File: src/rtl/serial_add_pkg.sv
// Shared types and constants for the bit-serial add/subtract sequencer.
// State encoding is fixed so debug taps stay readable across revisions.
package serial_add_pkg;

    typedef enum logic [1:0] {
        IDLE = 2'b00,
        RUN  = 2'b01,
        DONE = 2'b10
    } state_t;

    // Two's-complement subtract: invert B and inject a carry of one.
    localparam logic SUB_CIN = 1'b1;

endpackage

File: src/rtl/fa_cell.sv
// Single 1-bit full adder: the only arithmetic in the serial datapath.
module fa_cell (
    input  logic x,
    input  logic y,
    input  logic ci,
    output logic s,
    output logic co
);

    assign s  = x ^ y ^ ci;
    assign co = (x & y) | (x & ci) | (y & ci);

endmodule

File: src/rtl/serial_add_ctrl.sv
// Bit-serial add/subtract sequencer: steps one full-adder cell LSB-first,
// one bit per clock, and presents sum/cout/ovf with a one-cycle done pulse.
module serial_add_ctrl
    import serial_add_pkg::*;
#(
    parameter  int WIDTH = 8,
    localparam int CNT_W = $clog2(WIDTH)
) (
    input  logic             clk,
    input  logic             rst,
    input  logic             start,
    input  logic             sub,
    input  logic [WIDTH-1:0] a,
    input  logic [WIDTH-1:0] b,
    input  logic             cin,
    output logic             ready,
    output logic             busy,
    output logic             done,
    output logic [WIDTH-1:0] sum,
    output logic             cout,
    output logic             ovf,
    output state_t           dbg_state
);

    // Handshake: an operation is accepted on a rising edge where start=1 and
    // ready=1 (IDLE only); done qualifies sum/cout/ovf for exactly that cycle,
    // and the result is then held until the next accepted start.

    localparam logic [CNT_W-1:0] LAST_IDX   = CNT_W'(WIDTH - 1);
    localparam logic [CNT_W-1:0] MSB_IN_IDX = CNT_W'(WIDTH - 2);

    state_t             state;
    state_t             state_next;
    logic [WIDTH-1:0]   op_a;
    logic [WIDTH-1:0]   op_b;
    logic [WIDTH-1:0]   res_sr;
    logic               carry;
    logic               c_msb_in;
    logic [CNT_W-1:0]   idx;
    logic               cell_s;
    logic               cell_co;

    fa_cell u_fa_cell (
        .x  (op_a[0]),
        .y  (op_b[0]),
        .ci (carry),
        .s  (cell_s),
        .co (cell_co)
    );

    always_ff @(posedge clk) begin
        if (rst) begin
            state <= IDLE;
        end else begin
            state <= state_next;
        end
    end

    always_comb begin
        state_next = state;
        case (state)
            IDLE:    if (start) state_next = RUN;
            RUN:     if (idx == LAST_IDX) state_next = DONE;
            DONE:    state_next = IDLE;
            default: state_next = IDLE;
        endcase
    end

    always_comb begin
        ready     = (state == IDLE);
        busy      = (state == RUN);
        done      = (state == DONE);
        dbg_state = state;
    end

    always_ff @(posedge clk) begin
        if (rst) begin
            op_a     <= '0;
            op_b     <= '0;
            res_sr   <= '0;
            carry    <= 1'b0;
            c_msb_in <= 1'b0;
            idx      <= '0;
            sum      <= '0;
            cout     <= 1'b0;
            ovf      <= 1'b0;
        end else begin
            case (state)
                IDLE: begin
                    if (start) begin
                        op_a   <= a;
                        op_b   <= sub ? ~b : b;
                        carry  <= sub ? SUB_CIN : cin;
                        idx    <= '0;
                        res_sr <= '0;
                    end
                end
                RUN: begin
                    op_a   <= op_a >> 1;
                    op_b   <= op_b >> 1;
                    carry  <= cell_co;
                    res_sr <= {cell_s, res_sr[WIDTH-1:1]};
                    if (idx == MSB_IN_IDX) begin
                        c_msb_in <= cell_co;
                    end
                    // Final bit: publish the result and park the counter at 0.
                    if (idx == LAST_IDX) begin
                        idx  <= '0;
                        sum  <= {cell_s, res_sr[WIDTH-1:1]};
                        cout <= cell_co;
                        ovf  <= c_msb_in ^ cell_co;
                    end else begin
                        idx <= idx + CNT_W'(1);
                    end
                end
                default: begin
                end
            endcase
        end
    end

endmodule

File: config.mk
export PLATFORM = ihp-sg13g2
export DESIGN_NAME = serial_add_ctrl
export DESIGN_NICKNAME = d
export VERILOG_FILES = /design/src/rtl/serial_add_pkg.sv /design/src/rtl/fa_cell.sv /design/src/rtl/serial_add_ctrl.sv
export SDC_FILE = /design/constraint.sdc
export NUM_CORES = 1
export LEC_CHECK = 0
export ABC_AREA = 0
export ABC_CLOCK_PERIOD_IN_PS = 1100
export BUFFER_PORTS_ARGS = -buffer_cell sg13g2_buf_2
export CELL_PAD_IN_SITES_DETAIL_PLACEMENT = 0
export CELL_PAD_IN_SITES_GLOBAL_PLACEMENT = 1
export CORE_UTILIZATION = 45
export CTS_BUF_LIST = sg13g2_buf_16
export CTS_CLUSTER_DIAMETER = 60
export DETAILED_ROUTE_END_ITERATION = 10
export PLACE_DENSITY_LB_ADDON = 0.1
export REMOVE_ABC_BUFFERS = 1
export SLEW_MARGIN = 10
export SYNTH_ARGS = -nofsm -noshare
export SYNTH_HDL_FRONTEND = slang
export SYNTH_SLANG_ARGS = --single-unit
File: constraint.sdc
create_clock -name clk -period 1.1 [get_ports clk]
set_input_delay 0.165 -clock clk [delete_from_list [all_inputs] [get_ports clk]]
set_output_delay 0.165 -clock clk [all_outputs]
set_load 0.02 [all_outputs]
==> flow_summary.json, run 1 <==
{
  "cp_max_fo": 8,
  "status": "complete, no violations",
  "worstSetupEndpointType": "primary output",
  "dr_wl_metal4_um": 42,
  "grt_max_degree": 9,
  "r2r_slack_ps": 120,
  "pin_count": 36,
  "p_seq_share_pct": 52.1,
  "comb_power_share_pct": 6.3,
  "p_int_mw": 3.34,
  "nWellTaps": 0,
  "finalCriticalPeriod_ps": 990,
  "clk_latency_ps": 160,
  "cpLargestDelayFamily": "buffers and inverters",
  "synth_top_area_share_pct": 53.8,
  "crit_top_cell": "buf_2",
  "switchingPower_uw": 626,
  "via_count": 1602,
  "grt_antenna_before_repair": 0,
  "hold_path_depth": 2,
  "critPathLaunchType": "flip-flop",
  "coreArea_um2": 7760,
  "critPathLaunch": "dbg_state[0]",
  "yosys.area.top_type": "dfrbpq_1",
  "overflow": 0,
  "h-tree-depth": 3,
  "drc": 0,
  "place_hpwl_mm": 4.73,
  "place.gp.congestion": 0.507,
  "numCtsBuffers": 9,
  "required_ps": 940,
  "post-route-util_pct": 60.8,
  "row_count": 23,
  "p_leak_nw": 217,
  "power.share.clock_pct": 41.6,
  "fin_skew_ps": 2.51,
  "cap_violations": 0,
  "drt_iter0_drc": 53,
  "dieArea_um2": 15600,
  "drt_first_pass_iters": 4,
  "drt-vias-per-instance": 5.25,
  "dr_wl_metal3_mm": 2.83,
  "synth_cell_types": 25,
  "hold_viol": 0,
  "cts.sinks": 40,
  "ir_drop_uv": 6180,
  "regToRegStartpoint": "dbg_state[0]",
  "crit_slowest_cell": "dfrbpq_1",
  "fin_total_pwr_mw": 3.97,
  "cp.arrival_ps": 830,
  "drive_above_1_share_pct": 19.0,
  "fin_crit_sh_pct": 90.0,
  "fp.dieW_um": 125,
  "drt-metal2-wl_mm": 3.26,
  "floorplan.initialDensity_pct": 47.0,
  "cts_hold_buf": 0,
  "hold-path-endpoint": "op_a[4]",
  "finalWirelength_mm": 6.13,
  "setup_slack_ps": 110,
  "max_slew.worst_pin.slew_ps": 197,
  "routedWlPerCell_um": 20.1,
  "r2r-end": "op_b[7]",
  "clockBufferDepth": 2,
  "die-height_um": 125,
  "ys.flop_type": "dfrbpq_1",
  "cp_cell_sequence": "buf_2, buf_2, nor2_1, buf_2",
  "tritoncts": "done",
  "rsz0062_at_grt": "false",
  "power_density_nw_per_um2": 841,
  "syn_area_um2": 3650,
  "dpl_worst_slack_ps": 18.9,
  "synth_warnings": 1,
  "ant_nets": 0,
  "clk_pin_slew_ps": 20,
  "area_growth_pct": 29.5,
  "fmax_mhz": 1010,
  "yosysSeqAreaShare_pct": 53.8,
  "grt_pass1_wl_mm": 10.2,
  "avgSynthCellArea_um2": 17.4,
  "io_buffers": 35,
  "critPathKind": "flip-flop to primary output",
  "hold_class": "input port to flip-flop",
  "hp-start": "rst",
  "slew-limit-headroom_pct": 92.2,
  "p_sw_share_pct": 15.8,
  "path_buf_inv": 3,
  "fanout_violations": 0,
  "root_buffer": "buf_16",
  "grt_pass1_vias": 1722,
  "final_nets": 328,
  "maxSlewViolCount": 0,
  "synth-seq-cells": 40,
  "finalSetupViolCount": 0,
  "antenna_cells": 0,
  "slowest_delay_ps": 220,
  "grt_usage_pct": 5.84,
  "r2r_cells": 6,
  "syn_inst": 210,
  "yosys-top-cells-area": "dfrbpq_1, nor2_1, mux2_1, a22oi_1, nand2_1"
}
## cells by family after synthesis
group,after synthesis,share of synthesized area (%)
other,1,0.199
and+or+nand+nor,83,18.2
xor gates and xnor gates,11,4.38
buffers and inverters,20,6.17
AOI/OAI and AO/OA,44,11.8
DFF,40,53.8
muxes,11,5.48
## cell type report
type	count	area, um^2
tie cells	40	290
flip-flops and latches	40	1960
clock buffers	9	408
multi-input cells	149	1460
fillers	423	3040
repair buffers	61	561
inverters	6	45.4
## metrics by stage
step	cells	setup TNS [ps]	hold WS, ps	instance area [um^2]
after CTS	305	0	169	4710
after global routing	305	0	179	4720
after floorplan	235	-7600	218	3750
after detailed placement	296	0	282	4300
after global placement	296	0	277	4300
final	305	0	173	4720
## metal layers
layer / GRT usage [%] / up-vias / share of wire [%]
Metal5: 0 / - / 0
Metal2: 14.2 / 694 / 53
Metal1: - / 898 / -
Metal4: 0 / 0 / 0.68
Metal3: 9.68 / 10 / 46
## repair_timing
item	CTS	global route
pin swaps	0	1
gates resized for setup	1	5
setup buffers	0	0
setup endpoints to repair	1	10
## sequential cells by signal, summed over array words and instances, names as in the netlist, 2 cells and up
register,cells
dbg_state,2
op_a,8
sum,8
res_sr,7
op_b,8
idx,3
## synthesized netlist by cell type (2+ instances only)
cell type  instances
a21oi_1           14
a22oi_1           17
and2_1             2
buf_1              7
buf_2              4
buf_8              2
dfrbpq_1          40
inv_1              5
mux2_1            11
nand2_1           22
nand3_1            8
nand4_1            2
nor2_1            34
nor2b_1            3
nor3_1             8
o21ai_1           13
xnor2_1            3
xor2_1             8
## power groups by stage
stage               combinational, mW  clock (mW)  sequential, mW
detailed placement              0.246           0            2.08
finish                          0.251        1.65            2.07
global placement                0.245           0            2.08
floorplan                       0.142           0            2.08
CTS                             0.247        1.68            2.07
global route                    0.282        1.75            2.07
## cells in the final DEF, fill, tap and decap left out
master,Yosys,layout
buf_2,4,43
dfrbpq_1,40,40
tiehi,1,40
nor2_1,34,33
nand2_1,22,22
a22oi_1,17,17
buf_1,7,15
a21oi_1,14,14
o21ai_1,13,13
mux2_1,11,11
buf_16,1,9
xor2_1,8,8
nand3_1,8,8
nor3_1,8,8
inv_1,5,5
xnor2_1,3,3
nor2b_1,3,3
nand4_1,2,2
and2_1,2,2
buf_8,2,2
nand2b_2,1,1
inv_8,1,1
nand2b_1,1,1
or2_1,1,1
nor2_2,0,1
and3_1,1,1
buf_4,0,1
## how the worst max path moves through the flow
stage / to / slack, ps / cells after the start
detailed placement: op_a[1] / 20 / 6
finish: done / 110 / 4
floorplan: idx[1] / -300 / 3
CTS: busy / 20 / 4
global placement: op_a[2] / 110 / 6
global route: sum[1] / 20 / 5
(Power assumes the default switching activity.)
==> run 2: changes to the inputs <==
--- a/config.mk
+++ b/config.mk
@@ -14,7 +14,9 @@
 export CTS_BUF_LIST = sg13g2_buf_16
 export CTS_CLUSTER_DIAMETER = 60
 export DETAILED_ROUTE_END_ITERATION = 10
+export GPL_ROUTABILITY_DRIVEN = 0
 export PLACE_DENSITY_LB_ADDON = 0.1
+export RECOVER_POWER = 50
 export REMOVE_ABC_BUFFERS = 1
 export SLEW_MARGIN = 10
 export SYNTH_ARGS = -nofsm -noshare
==> run 2 against run 1 <==
Compared with the run above:
- total power down 0.12%
- sequential power about the same
- via count down 0.25%
- critical path depth unchanged
- clock power about the same
- hold slack about the same
- largest power group unchanged
- highest routed layer unchanged
- utilization down 0.37 points
- non-clock buffer count unchanged
- die area unchanged
- global-route usage unchanged
- setup slack worse by 29 ps
==> flow_summary.json, run 2 (synthesized netlist as in run 1, its figures left out) <==
{
  "drt_first_pass_iters": 4,
  "grt_usage_pct": 5.84,
  "routedWlPerCell_um": 20.0,
  "cp.arrival_ps": 850,
  "path_buf_inv": 3,
  "dieArea_um2": 15600,
  "critPathLaunchType": "flip-flop",
  "area_growth_pct": 28.7,
  "status": "complete, no violations",
  "hold_path_depth": 2,
  "via_count": 1598,
  "row_count": 23,
  "clk_latency_ps": 160,
  "nFillCells": 425,
  "placed_cell_area_um2": 4300,
  "antenna_cells": 0,
  "top_regs": "op_a: 8 flops, op_b: 8 flops, sum: 8 flops",
  "final_nets": 328,
  "ant_nets": 0,
  "cap_violations": 0,
  "tritoncts": "done",
  "root_buffer": "buf_16",
  "drive_above_1_share_pct": 14.4,
  "setup_slack_ps": 81.0,
  "slowest_delay_ps": 200,
  "hold_class": "input port to flip-flop",
  "cpLargestDelayFamily": "buffers and inverters",
  "hold-path-endpoint": "op_a[4]",
  "crit_top_cell": "buf_2",
  "regToRegStartpoint": "dbg_state[1]",
  "place_hpwl_mm": 4.73,
  "clk_pin_slew_ps": 20,
  "r2r_slack_ps": 100,
  "die-height_um": 125,
  "ir_drop_uv": 6180,
  "drt-vias-per-instance": 5.24,
  "hp-start": "rst",
  "h-tree-depth": 3,
  "fin_skew_ps": 2.73,
  "floorplan.initialDensity_pct": 47.0,
  "post-route-util_pct": 60.4,
  "drc": 0,
  "grt_pass1_vias": 1722,
  "drt_iter0_drc": 52,
  "grt_max_degree": 9,
  "cp_cell_sequence": "nand2b_1, inv_8, buf_2, buf_2",
  "nWellTaps": 0,
  "fp.dieW_um": 125,
  "dr_wl_metal3_mm": 2.82,
  "finalCriticalPeriod_ps": 1020,
  "overflow": 0,
  "seq_area_um2": 1960,
  "required_ps": 940,
  "finalSetupViolCount": 0,
  "pin_count": 36,
  "coreArea_um2": 7760,
  "cp_max_fo": 8,
  "rsz0062_at_grt": "false",
  "worstSetupEndpointType": "primary output",
  "cts.sinks": 40,
  "power_density_nw_per_um2": 845,
  "fin_crit_sh_pct": 92.6,
  "multi_input_area_um2": 1450,
  "crit_slowest_cell": "dfrbpq_1",
  "critPathKind": "flip-flop to primary output",
  "p_leak_nw": 218,
  "layout_common_cells": "dfrbpq_1, tiehi, nor2_1, buf_2, buf_1",
  "maxSlewViolCount": 0,
  "grt_pass1_wl_mm": 10.2,
  "tns_ps": 0,
  "r2r_cells": 5,
  "cts_hold_buf": 0,
  "drt-metal2-wl_mm": 3.22,
  "hold_viol": 0,
  "io_buffers": 35,
  "fanout_violations": 0,
  "clockBufferDepth": 2,
  "dr_wl_metal4_um": 69,
  "max_slew.worst_pin.slew_ps": 197,
  "finalWirelength_mm": 6.11,
  "fin_total_pwr_mw": 3.97,
  "dpl_worst_slack_ps": 18.9,
  "fmax_mhz": 981,
  "grt_antenna_before_repair": 0,
  "numCtsBuffers": 9,
  "r2r-end": "op_a[5]",
  "design_area_um2": 4690,
  "slew-limit-headroom_pct": 92.2
}
==> run 2: cell count changes in the layout (fill, tap and decap cells not counted) <==
| cell | previous run | this run |
|---|---|---|
| buf_1 | 15 | 28 |
| buf_2 | 43 | 30 |
| nand2b_1 | 1 | 2 |
| nand2b_2 | 1 | 0 |
==> run 2: through the flow <==
stage                     hold WS, ps  cells
after floorplan                   218    235
after global placement            277    296
after detailed placement          282    296
after CTS                         169    305
after global routing              179    305
final                             173    305
==> run 2: worst max-delay path by stage <==
stage                     cells past startpoint  endpoint  slack, ps          from
after global routing                          5   op_a[4]         10  dbg_state[1]
final                                         4      busy         80  dbg_state[1]
after detailed placement                      6   op_a[1]         20  dbg_state[0]
after global placement                        6   op_a[2]        110  dbg_state[0]
after floorplan                               3    idx[1]       -300  dbg_state[0]
after CTS                                     4      busy         20  dbg_state[1]
==> run 2: worst reg2reg max path: stages, from the launching register on <==
cell,delay [ps]
dfrbpq_1,200
nand2b_1,200
buf_2,190
mux2_1,160
nor2_1,30
nor3_1,80
==> run 2: timing repair <==
item	in CTS	in global routing
setup buffers	0	0
setup endpoints to repair	1	10
resized for setup	1	5
hold endpoints to repair	0	0
pin swaps	0	1
==> run 2: layout make-up <==
type,count,share of cell area (%)
timing repair buffer,61,11.4
clock buffer,9,8.70
inverter,6,0.967
multi-input combinational,149,30.9
tie,40,6.19
sequential,40,41.8
==> run 2: metal layers <==
| metal | track usage [%] | part of all wire [%] | vias to the layer above |
|---|---|---|---|
| Metal5 | 0 | 0 | - |
| Metal4 | 0 | 1.1 | 0 |
| Metal3 | 9.68 | 46 | 11 |
| Metal2 | 14.2 | 53 | 689 |
| Metal1 | - | - | 898 |
==> run 2: power breakdown <==
group	total, mW	internal [mW]	switching, mW
Sequential	2.07	2.04	0.0251
Combinational	0.250	0.115	0.135
Clock	1.65	1.19	0.462
Total	3.97	3.34	0.622
